**config.mk**
```make
export PLATFORM = ihp-sg13g2
export DESIGN_NAME = mole_spawner_flat
export DESIGN_NICKNAME = d
export VERILOG_FILES = /design/src/rtl/mole_spawner_if.sv /design/src/rtl/mole_spawner.sv /design/src/flat_wrapper.sv
export SDC_FILE = /design/constraint.sdc
export NUM_CORES = 1
export LEC_CHECK = 0
export ABC_AREA = 1
export BUFFER_PORTS_ARGS = -buffer_cell sg13g2_buf_1
export CORE_UTILIZATION = 64
export CTS_BUF_LIST = sg13g2_buf_16
export CTS_CLUSTER_SIZE = 8
export DETAILED_ROUTE_END_ITERATION = 8
export GPL_TIMING_DRIVEN = 0
export PLACE_DENSITY = 0.88
export SLEW_MARGIN = 0
export SYNTH_ARGS = -nofsm -noshare
export SYNTH_HDL_FRONTEND = slang
export SYNTH_SLANG_ARGS = --single-unit
```
**constraint.sdc**
```tcl
create_clock -name clock -period 2.5 [get_ports clock]
set_input_delay 0 -clock clock [delete_from_list [all_inputs] [get_ports clock]]
set_output_delay 0 -clock clock [all_outputs]
set_load 0.1 [all_outputs]
```
**src/rtl/mole_spawner_if.sv**
```systemverilog
// rtl/mole_spawner_if.sv - game-side signal bundle between random8/board I/O and mole_spawner
interface mole_spawner_if #(
    parameter int NUM_HOLES = 9
) ();
    logic                 enable;
    logic [7:0]           rand_data;
    logic                 hit;
    logic [3:0]           hit_hole;
    logic                 mole_valid;
    logic [3:0]           mole_hole;
    logic [NUM_HOLES-1:0] mole_onehot;
    logic                 hit_ok;
    logic                 miss;
    logic [7:0]           hits_count;
    logic [7:0]           miss_count;

    modport master (
        output enable, rand_data, hit, hit_hole,
        input  mole_valid, mole_hole, mole_onehot, hit_ok, miss, hits_count, miss_count
    );

    modport slave (
        input  enable, rand_data, hit, hit_hole,
        output mole_valid, mole_hole, mole_onehot, hit_ok, miss, hits_count, miss_count
    );
endinterface

```
**src/rtl/mole_spawner.sv**
```systemverilog
// rtl/mole_spawner.sv - picks mole holes from random bytes, times up-time, judges hits and tallies
// Optional MOLE_WRONG_HIT_PENALTY_EN: a wrong-hole hit while a mole is up counts as a miss.
module mole_spawner #(
    parameter int NUM_HOLES = 9,
    parameter int TICK_DIV  = 50000,
    parameter int GAP_BASE  = 200,
    parameter int UP_BASE   = 400,
    parameter int MAX_TRIES = 16
) (
    input  logic          clock,
    input  logic          reset,
    mole_spawner_if.slave bus
);
    localparam int DIV_W = (TICK_DIV > 1) ? $clog2(TICK_DIV) : 1;

    typedef enum logic [1:0] {IDLE, GAP, PICK, UP} state_t;

    state_t               state_q, state_d;
    logic [DIV_W-1:0]     div_q, div_d;
    logic [11:0]          gap_q, gap_d;
    logic [11:0]          up_q, up_d;
    logic [7:0]           try_q, try_d;
    logic [3:0]           hole_q, hole_d;
    logic                 last_valid_q, last_valid_d;
    logic [7:0]           hits_q, hits_d;
    logic [7:0]           miss_cnt_q, miss_cnt_d;
    logic                 hit_ok_q, hit_ok_d;
    logic                 miss_q, miss_d;
    logic                 valid_q;
    logic [NUM_HOLES-1:0] onehot_q, onehot_d;

    logic        tick, accept, correct, wrong, timeout;
    logic [3:0]  h, forced_h;
    logic [11:0] new_gap;

    assign tick     = (state_q != IDLE) && (div_q == DIV_W'(TICK_DIV - 1));
    assign h        = bus.rand_data[3:0];
    assign accept   = ({1'b0, h} < 5'(NUM_HOLES)) && !(last_valid_q && (h == hole_q));
    assign forced_h = !last_valid_q                   ? 4'd0 :
                      (hole_q == 4'(NUM_HOLES - 1))   ? 4'd0 : hole_q + 4'd1;
    assign new_gap  = 12'(GAP_BASE) + {4'd0, bus.rand_data};
    // hole_q is always < NUM_HOLES, so an out-of-range hit_hole can never match
    assign correct  = bus.hit && (bus.hit_hole == hole_q);
    assign timeout  = tick && (up_q == 12'd0);
`ifdef MOLE_WRONG_HIT_PENALTY_EN
    assign wrong    = bus.hit && (bus.hit_hole != hole_q);
`else
    assign wrong    = 1'b0;
`endif

    always_comb begin
        state_d      = state_q;
        div_d        = '0;
        gap_d        = gap_q;
        up_d         = up_q;
        try_d        = try_q;
        hole_d       = hole_q;
        last_valid_d = last_valid_q;
        hits_d       = hits_q;
        miss_cnt_d   = miss_cnt_q;
        hit_ok_d     = 1'b0;
        miss_d       = 1'b0;
        if ((state_q != IDLE) && !tick) begin
            div_d = div_q + DIV_W'(1);
        end
        case (state_q)
            IDLE: begin
                if (bus.enable) begin
                    gap_d   = new_gap;
                    state_d = GAP;
                end
            end
            GAP: begin
                if (tick) begin
                    if (gap_q == 12'd0) begin
                        state_d = PICK;
                    end else begin
                        gap_d = gap_q - 12'd1;
                    end
                end
            end
            PICK: begin
                if (accept) begin
                    hole_d  = h;
                    up_d    = 12'(UP_BASE) + {4'd0, bus.rand_data[7:4], 4'd0};
                    try_d   = '0;
                    state_d = UP;
                end else if (try_q == 8'(MAX_TRIES - 1)) begin
                    hole_d  = forced_h;
                    up_d    = 12'(UP_BASE);
                    try_d   = '0;
                    state_d = UP;
                end else begin
                    try_d = try_q + 8'd1;
                end
            end
            default: begin
                last_valid_d = 1'b1;
                if (correct) begin
                    hit_ok_d = 1'b1;
                    if (hits_q != 8'hFF) hits_d = hits_q + 8'd1;
                    gap_d    = new_gap;
                    state_d  = GAP;
                end else begin
                    if (timeout) begin
                        gap_d   = new_gap;
                        state_d = GAP;
                    end else if (tick) begin
                        up_d = up_q - 12'd1;
                    end
                    // a wrong hit coinciding with timeout is still a single miss
                    if (timeout || wrong) begin
                        miss_d = 1'b1;
                        if (miss_cnt_q != 8'hFF) miss_cnt_d = miss_cnt_q + 8'd1;
                    end
                end
            end
        endcase
        if (!bus.enable) begin
            state_d    = IDLE;
            try_d      = '0;
            hole_d     = hole_q;
            hits_d     = hits_q;
            miss_cnt_d = miss_cnt_q;
            hit_ok_d   = 1'b0;
            miss_d     = 1'b0;
        end
    end

    always_comb begin
        onehot_d = '0;
        for (int i = 0; i < NUM_HOLES; i++) begin
            onehot_d[i] = (state_d == UP) && (hole_d == 4'(i));
        end
    end

    always_ff @(posedge clock) begin
        if (reset) begin
            state_q      <= IDLE;
            div_q        <= '0;
            gap_q        <= '0;
            up_q         <= '0;
            try_q        <= '0;
            hole_q       <= '0;
            last_valid_q <= 1'b0;
            hits_q       <= '0;
            miss_cnt_q   <= '0;
            hit_ok_q     <= 1'b0;
            miss_q       <= 1'b0;
            valid_q      <= 1'b0;
            onehot_q     <= '0;
        end else begin
            state_q      <= state_d;
            div_q        <= div_d;
            gap_q        <= gap_d;
            up_q         <= up_d;
            try_q        <= try_d;
            hole_q       <= hole_d;
            last_valid_q <= last_valid_d;
            hits_q       <= hits_d;
            miss_cnt_q   <= miss_cnt_d;
            hit_ok_q     <= hit_ok_d;
            miss_q       <= miss_d;
            valid_q      <= (state_d == UP);
            onehot_q     <= onehot_d;
        end
    end

    assign bus.mole_valid  = valid_q;
    assign bus.mole_hole   = hole_q;
    assign bus.mole_onehot = onehot_q;
    assign bus.hit_ok      = hit_ok_q;
    assign bus.miss        = miss_q;
    assign bus.hits_count  = hits_q;
    assign bus.miss_count  = miss_cnt_q;
endmodule

```
**src/flat_wrapper.sv**
```systemverilog
// flat-port wrapper written by rule: the top's interface ports become plain ports
module mole_spawner_flat 
#(
    parameter int NUM_HOLES = 9,
    parameter int TICK_DIV  = 50000,
    parameter int GAP_BASE  = 200,
    parameter int UP_BASE   = 400,
    parameter int MAX_TRIES = 16
)
  (clock, reset, bus_enable, bus_rand_data, bus_hit, bus_hit_hole, bus_mole_valid, bus_mole_hole, bus_mole_onehot, bus_hit_ok, bus_miss, bus_hits_count, bus_miss_count);
  mole_spawner_if #(.NUM_HOLES(NUM_HOLES)) bus_i ();
  input  logic clock;
  input  logic reset;
  input wire logic [$bits(bus_i.enable)-1:0] bus_enable;
  input wire logic [$bits(bus_i.rand_data)-1:0] bus_rand_data;
  input wire logic [$bits(bus_i.hit)-1:0] bus_hit;
  input wire logic [$bits(bus_i.hit_hole)-1:0] bus_hit_hole;
  output wire logic [$bits(bus_i.mole_valid)-1:0] bus_mole_valid;
  output wire logic [$bits(bus_i.mole_hole)-1:0] bus_mole_hole;
  output wire logic [$bits(bus_i.mole_onehot)-1:0] bus_mole_onehot;
  output wire logic [$bits(bus_i.hit_ok)-1:0] bus_hit_ok;
  output wire logic [$bits(bus_i.miss)-1:0] bus_miss;
  output wire logic [$bits(bus_i.hits_count)-1:0] bus_hits_count;
  output wire logic [$bits(bus_i.miss_count)-1:0] bus_miss_count;
  assign bus_i.enable = bus_enable;
  assign bus_i.rand_data = bus_rand_data;
  assign bus_i.hit = bus_hit;
  assign bus_i.hit_hole = bus_hit_hole;
  assign bus_mole_valid = bus_i.mole_valid;
  assign bus_mole_hole = bus_i.mole_hole;
  assign bus_mole_onehot = bus_i.mole_onehot;
  assign bus_hit_ok = bus_i.hit_ok;
  assign bus_miss = bus_i.miss;
  assign bus_hits_count = bus_i.hits_count;
  assign bus_miss_count = bus_i.miss_count;
  mole_spawner #(.NUM_HOLES(NUM_HOLES), .TICK_DIV(TICK_DIV), .GAP_BASE(GAP_BASE), .UP_BASE(UP_BASE), .MAX_TRIES(MAX_TRIES)) u_core (.clock(clock), .reset(reset), .bus(bus_i));
endmodule
```
==> key figures, run 1 <==
Die
  – X dimension of the die: 150 µm
  – Number of tap cells inserted: 0
  – Site row count: 30
  – Vertical extent of the die: 150 µm
  – Area enclosed by the die boundary: 0.0225 mm²
  – Core Area: 0.0130 mm²
  – Count of boundary I/O pins: 48
  – Initial standard-cell utilization of the core: 65.2%

Clock network
  – Clock transition time at the flip-flop clock pins of the worst setup and hold paths: 20 ps
  – TritonCTS clock tree: done
  – Clock Path Buffers: 2
  – Clock Root Buffer: sg13g2_buf_16
  – CTS Buf Count: 17
  – Clock latency at the later pin of the worst-skew pair: 220 ps
  – Total number of H-tree levels: 4
  – Number of buffers inserted by post-CTS setup repair: 0
  – Number of sinks handled by clock tree synthesis: 83

Logic synthesis
  – Sequential share of the synthesized area: 48.1%
  – Count of distinct cell types in the synthesized netlist: 28
  – Netlist Area Pre-Place: 0.00845 mm²
  – Total of flip-flops plus latches after synthesis: 83
  – Number of instances in the synthesized netlist: 613
  – Average cell area after synthesis: 13.8 µm²
  – Yosys warns: 1

Worst hold path
  – Classification of the worst-slack hold path: in -> reg

Placed design
  – Minimum setup slack after placement: 332 ps
  – Placed wire-length estimate: 12.6 mm
  – Final weighted congestion in routability-driven placement: 0.485
  – Input/output buffers: 46

STA
  – Slew margin rel.: 82.7%
  – Tmin final: 2230 ps
  – Portion of the clock cycle consumed by the worst path in the final layout: 89.2%
  – Hold violation count in the final report: 0
  – Final max-slew violation count: 0
  – Worst setup skew after layout: 13.1 ps
  – Highest achievable clock rate: 448 MHz
  – Crit path setup slack, layout: 270 ps
  – Number of failing setup endpoints in the final timing report: 0
  – Summed negative setup slack over all endpoints: 0 ps
  – Setup repair after global routing missed its margin: no
  – Max-fanout violation count: 1
  – Pin slew with the least headroom to its limit: 435 ps

Finish
  – Filler Cells Inserted: 543
  – Commonest non-fill, non-tap cell in the layout: sg13g2_inv_1
  – Synth-to-Final Area Change: 22.4%
  – Register area: 0.00407 mm²
  – Area of the multi-input gates: 0.00370 mm²
  – Layout Utilization: 79.8%
  – Share of cells above drive strength 1: 4.58%
  – Final layout net count: 791
  – Count of antenna diodes in the layout: 0
  – Highest-count cells in the layout ignoring fill and taps: sg13g2_inv_1, sg13g2_nand2_1, sg13g2_dfrbpq_1, sg13g2_tiehi, sg13g2_nor2_1

Detailed routing
  – Detailed-route vias per instance: 5.81
  – Number of DRC violations after detailed routing: 0
  – Number of design-rule violations left by the first detailed-router iteration: 376
  – Antenna Violating Nets Remaining: 0
  – DR pass1 iterations: 5
  – Total Wirelength: 17.1 mm
  – Post-detailed-route wirelength per cell: 21.7 µm
  – Vias after detailed routing: 4565

Setup path
  – Largest driver fanout on the critical path: 8
  – Classification of the worst setup path: reg -> reg
  – Startpoint type of the worst setup path: flop
  – Signal arrival time at the worst endpoint: 2310 ps
  – Worst Setup End Kind: flop
  – Required time worst endpoint: 2580 ps

Pwr
  – Static leakage: 225 nW
  – Power per cell area: 330 mW/mm²
  – Total power: 0.00341 W
  – Worst supply voltage drop on vdd: 8.64 mV

GRT
  – Initial antenna violation count: 0
  – Via count of the first global-routing pass: 4464
  – Total gr overflow: 0
  – Global-route wire length before repair: 28.0 mm
  – Overall routing resource usage: 11.0%
  – Pin count of the biggest net entering global routing: 17

Run status
  – Failing checks: max-fanout violations
  – Status: finished with violations

Flow run
  – Max-cap violations: 0
repair_timing:
| action | in CTS | in global routing |
|---|---|---|
| resized for setup | 0 | 0 |
| endpoints found under the hold margin | 1 | 0 |
| hold buffers | 1 | 0 |
layout make-up:
| cell class | instances | share of cell area [%] |
|---|---|---|
| sequential | 83 | 39.3 |
| multi-input combinational | 425 | 35.8 |
| timing repair buffer | 61 | 4.37 |
| buffer | 18 | 1.91 |
| inverter | 86 | 4.60 |
| clock buffer | 17 | 7.46 |
| clock inverter | 13 | 0.684 |
| tie | 83 | 5.83 |
critical path, stage by stage (launching register included):
cell and delay [ps]:
sg13g2_dfrbpq_1 200, sg13g2_nor2_2 90, sg13g2_nand3_1 190, sg13g2_nor2_2 160, sg13g2_nand3_1 220, sg13g2_nor2_2 120, sg13g2_nand3_1 200, sg13g2_nand2_1 90
sg13g2_nand2_1 80, sg13g2_buf_4 100, sg13g2_buf_1 160, sg13g2_inv_4 80, sg13g2_buf_8 80, sg13g2_buf_1 160, sg13g2_nor2_1 70, sg13g2_nor3_1 100
synthesized netlist by cell type:
cell             number  share of area [%]
sg13g2_inv_2          1              0.086
sg13g2_xnor2_1        7                1.2
sg13g2_buf_8          3               0.84
sg13g2_nand2_2        2               0.26
sg13g2_nor4_1         4               0.52
sg13g2_buf_2          2               0.21
sg13g2_and2_1         8               0.86
sg13g2_nand2_1       96                8.2
sg13g2_buf_1         11               0.94
sg13g2_o21ai_1       40                4.3
sg13g2_nand4_1        7               0.90
sg13g2_tiehi          1              0.086
sg13g2_nor2_2         3               0.39
sg13g2_nor2b_2        1               0.15
sg13g2_nor3_2         4               0.77
sg13g2_and3_1         5               0.75
sg13g2_nand3_1       31                3.3
sg13g2_a21oi_1       47                5.0
sg13g2_a22oi_1        4               0.51
sg13g2_inv_4          1               0.13
sg13g2_dfrbpq_1      83                 48
sg13g2_nor2_1        81                7.0
sg13g2_nor3_1        58                6.2
sg13g2_xor2_1         8                1.4
sg13g2_buf_4          2               0.34
sg13g2_nor2b_1       14                1.5
sg13g2_nand2b_1       5               0.54
sg13g2_inv_1         84                5.4
power by group:
group	switching [W]	internal, W
sequential	0.00000900	0.00182
clock	0.000446	0.000995
combinational	0.0000980	0.0000449
total	0.000553	0.00286
final timing paths:
kind	start	endpoint	slack, ps	cells after the start
worst max-delay path	u_core.up_q[0]	u_core.gap_q[5]	270	15
worst min-delay path	bus_rand_data[1]	u_core.gap_q[1]	70	3
worst max register to register	u_core.up_q[0]	u_core.gap_q[5]	270	15
worst min register to register	u_core.div_q[0]	u_core.div_q[0]	270	1
per-layer routing:
| metal | share of wire, % | track usage [%] | wire length (µm) |
|---|---|---|---|
| Metal2 | 55 | 30.5 | 9380 |
| Metal3 | 38 | 14.7 | 6420 |
| Metal4 | 7.4 | 0.783 | 1260 |
| Metal5 | 0.035 | 0 | 6 |
sequential cells by signal, indices dropped and copies added (netlist names):
signal / cells
u_core.state_q: 2
u_core.gap_q: 12
u_core.bus.mole_valid: 1
u_core.bus.mole_hole: 4
u_core.bus.miss_count: 8
u_core.div_q: 16
u_core.bus.hit_ok: 1
u_core.try_q: 8
u_core.bus.miss: 1
u_core.bus.hits_count: 8
u_core.up_q: 12
u_core.bus.mole_onehot: 9
u_core.last_valid_q: 1
metrics by stage:
step | area [µm²] | hold slack [ps] | instances
after floorplan | 9040 | 163 | 695
after global placement | 9380 | 255 | 741
after detailed placement | 9480 | 231 | 755
after CTS | 10300 | 63.0 | 786
after global routing | 10300 | 90.0 | 786
final | 10300 | 74.6 | 786
cell families after synthesis:
family / count (synthesis) / synth area share [%]
buffers and inverters: 104 / 7.97
xor gates and xnor gates: 15 / 2.58
DFF: 83 / 48.1
and+or+nand+nor: 319 / 31.4
other: 1 / 0.0859
AOI/OAI and AO/OA: 91 / 9.85
Note: power is estimated with default switching activity, not from simulation.
==> run 2: changes to the inputs <==
--- a/config.mk
+++ b/config.mk
@@ -7,12 +7,14 @@
 export LEC_CHECK = 0
 export ABC_AREA = 1
 export BUFFER_PORTS_ARGS = -buffer_cell sg13g2_buf_1
-export CORE_UTILIZATION = 64
+export CELL_PAD_IN_SITES_DETAIL_PLACEMENT = 0
+export CELL_PAD_IN_SITES_GLOBAL_PLACEMENT = 1
+export CORE_UTILIZATION = 46
 export CTS_BUF_LIST = sg13g2_buf_16
 export CTS_CLUSTER_SIZE = 8
 export DETAILED_ROUTE_END_ITERATION = 8
 export GPL_TIMING_DRIVEN = 0
-export PLACE_DENSITY = 0.88
+export PLACE_DENSITY_LB_ADDON = 0.1
 export SLEW_MARGIN = 0
 export SYNTH_ARGS = -nofsm -noshare
 export SYNTH_HDL_FRONTEND = slang
==> constraint.sdc (replaced) <==
create_clock -name clock -period 2.1 [get_ports clock]
set_input_delay 0 -clock clock [delete_from_list [all_inputs] [get_ports clock]]
set_output_delay 0 -clock clock [all_outputs]
set_load 0.1 [all_outputs]
==> key figures, run 2 (same netlist as run 1, synthesis figures left out) <==
Placed design
  – Input/output buffers: 46 (unchanged)
  – Minimum setup slack after placement: 17.8 ps (-315 ps)
  – Number of cells in the design after placement: 755 (unchanged)
  – Placed wire-length estimate: 12.5 mm (-0.43%)
  – Final weighted congestion in routability-driven placement: 0.473 (-2.3%)

Setup path
  – Required time worst endpoint: 2190 ps (-390 ps)
  – Crit-path max cell delay: 200 ps (-20 ps)
  – Number of cell instances on the worst register-to-register path: 14 (-1)
  – Cell breakdown of the critical path: nor2_2, nand3_1, nor2_2, nand3_1, nor2_2, nand3_1, buf_1, nand4_1, buf_8, nand2_2, buf_8, buf_2, o21ai_1, nor2b_1
  – Classification of the worst setup path: reg -> reg
  – Launching point of the worst reg2reg path: u_core.up_q[0]
  – Startpoint type of the worst setup path: flop
  – Slowest cell on crit path: sg13g2_dfrbpq_1
  – Largest driver fanout on the critical path: 8 (unchanged)
  – Register-to-Register Setup Slack: 160 ps (-110 ps)
  – Signal arrival time at the worst endpoint: 2040 ps (-270 ps)
  – Critical register-to-register path endpoint: u_core.up_q[7]
  – Worst Setup End Kind: flop
  – Worst Setup SP: u_core.up_q[0]

Clock network
  – CTS Buf Count: 17 (unchanged)
  – Total number of H-tree levels: 4 (unchanged)
  – Clock Path Buffers: 2 (unchanged)
  – Clock Root Buffer: sg13g2_buf_16
  – TritonCTS clock tree: done
  – Clock latency at the later pin of the worst-skew pair: 210 ps (about the same)
  – Clock transition time at the flip-flop clock pins of the worst setup and hold paths: 20 ps (about the same)
  – Number of sinks handled by clock tree synthesis: 83 (unchanged)

Detailed routing
  – Total Wirelength: 15.8 mm (-7.5%)
  – Number of DRC violations after detailed routing: 0 (unchanged)
  – Vias after detailed routing: 4184 (-8.3%)
  – Number of design-rule violations left by the first detailed-router iteration: 179 (-52%)
  – Post-detailed-route wirelength per cell: 19.9 µm (-8.5%)
  – Detailed-route vias per instance: 5.26 (-9.4%)
  – DR pass1 iterations: 4 (-1)
  – Antenna Violating Nets Remaining: 0 (unchanged)

Worst hold path
  – Classification of the worst-slack hold path: in -> reg
  – Hold path startpoint: bus_rand_data[1]
  – Terminating pin of the worst hold path: u_core.gap_q[1]
  – Worst hold path depth: 3 (unchanged)

Die
  – Area enclosed by the die boundary: 0.0291 mm² (+29%)
  – Number of tap cells inserted: 0 (unchanged)
  – Initial standard-cell utilization of the core: 47.4% (-18 points)
  – X dimension of the die: 171 µm (+14%)
  – Site row count: 35 (+17%)
  – Core Area: 0.0178 mm² (+38%)
  – Count of boundary I/O pins: 48 (unchanged)
  – Vertical extent of the die: 171 µm (+14%)

GRT
  – Pin count of the biggest net entering global routing: 17 (unchanged)
  – Total gr overflow: 0 (unchanged)
  – Via count of the first global-routing pass: 4243 (-5.0%)
  – Initial antenna violation count: 0 (unchanged)
  – Global-route wire length before repair: 25.8 mm (-8.0%)
  – Overall routing resource usage: 7.71% (-3.3 points)

STA
  – Final max-slew violation count: 0 (unchanged)
  – Slew margin rel.: 82.9% (+0.21 points)
  – Max-fanout violation count: 1 (unchanged)
  – Highest achievable clock rate: 515 MHz (+15%)
  – Portion of the clock cycle consumed by the worst path in the final layout: 92.4% (+3.2 points)
  – Hold violation count in the final report: 0 (unchanged)
  – Worst setup skew after layout: 5.82 ps (-7.25 ps)
  – Crit path setup slack, layout: 159 ps (-110 ps)
  – Pin slew with the least headroom to its limit: 430 ps (-5.22 ps)
  – Final Hold Slack: 60.8 ps (-13.7 ps)
  – Number of failing setup endpoints in the final timing report: 0 (unchanged)
  – Tmin final: 1940 ps (-290 ps)

Finish
  – Highest-count cells in the layout ignoring fill and taps: sg13g2_inv_1, sg13g2_nand2_1, sg13g2_dfrbpq_1, sg13g2_tiehi, sg13g2_nor2_1
  – Count of antenna diodes in the layout: 0 (unchanged)
  – Count of placed standard cells in the final layout, fillers left out: 795 (+1.1%)
  – Final layout net count: 800 (+1.1%)
  – Synth-to-Final Area Change: 23.3%
  – Register with the most flip-flops: u_core.div_q
  – Share of cells above drive strength 1: 5.03% (+0.45 points)
  – Layout Utilization: 58.4% (-21 points)
  – Commonest non-fill, non-tap cell in the layout: sg13g2_inv_1
  – Biggest registers after layout: u_core.div_q (16), u_core.gap_q (12), u_core.up_q (12)
  – Flip-flop count of the largest register, all copies and words added: 16 (unchanged)

Pwr
  – Static leakage: 501 nW (+120%)
  – Power per cell area: 389 mW/mm² (+18%)
  – Worst supply voltage drop on vdd: 8.01 mV (-7.3%)

Flow run
  – Max-cap violations: 0 (unchanged)

Run status
  – Status: finished with violations
  – Failing checks: max-fanout violations
==> run 2: metrics by stage <==
step / TNS, ps / power [W] / cell area, µm²
6_report: 0 / 0.00405 / 10400
5_1_grt: -11.9 / 0.00417 / 10400
4_1_cts: 0 / 0.00408 / 10300
3_5_place_dp: 0 / 0.00235 / 9480
3_3_place_gp: 0 / 0.00234 / 9380
2_1_floorplan: 0 / 0.00231 / 9040
==> run 2: per-layer routing <==
layer	global-route usage, %	wire, µm	vias up
Metal1	-	-	2325
Metal2	19.6	8650	1786
Metal3	12.1	6650	73
Metal4	0	486	0
Metal5	0	0	-
==> run 2: worst max-delay path, delay by kind of cell (launching register included) <==
kind	cells	cell delay, ps
simple gates	9	1070
buf+inv	4	460
flops	1	200
compound gates	1	110
==> run 2: final cells by class <==
class                           count  area, µm²
Sequential cell                    83       4070
Fill cell                        1031       7420
Inverter                           86        475
Tie cell                           83        602
Multi-Input combinational cell    425       3710
Buffer                             18        198
Clock buffer                       17        771
Timing Repair Buffer               70        523
Clock inverter                     13       70.8
==> run 2: power by group <==
group          internal, W  total (W)  switching, W
clock              0.00119    0.00171      0.000520
sequential         0.00217    0.00218     0.0000102
combinational    0.0000571   0.000169      0.000112
==> run 2: worst max-delay path by stage <==
stage,slack [ps],cells after the start,end
floorplan,330,12,u_core.bus.mole_onehot[1]
global placement,290,10,u_core.bus.mole_onehot[8]
detailed placement,20,15,u_core.gap_q[5]
CTS,90,15,u_core.gap_q[5]
global route,-10,14,u_core.up_q[7]
finish,160,14,u_core.up_q[7]
==> run 2: repair_timing <==
| action | CTS | global route |
|---|---|---|
| hold buffers | 1 | 0 |
| gates resized for setup | 0 | 4 |
| pin swaps | 1 | 4 |
| setup endpoints to repair | 1 | 17 |
| hold endpoints to repair | 1 | 0 |
| setup buffers | 1 | 8 |
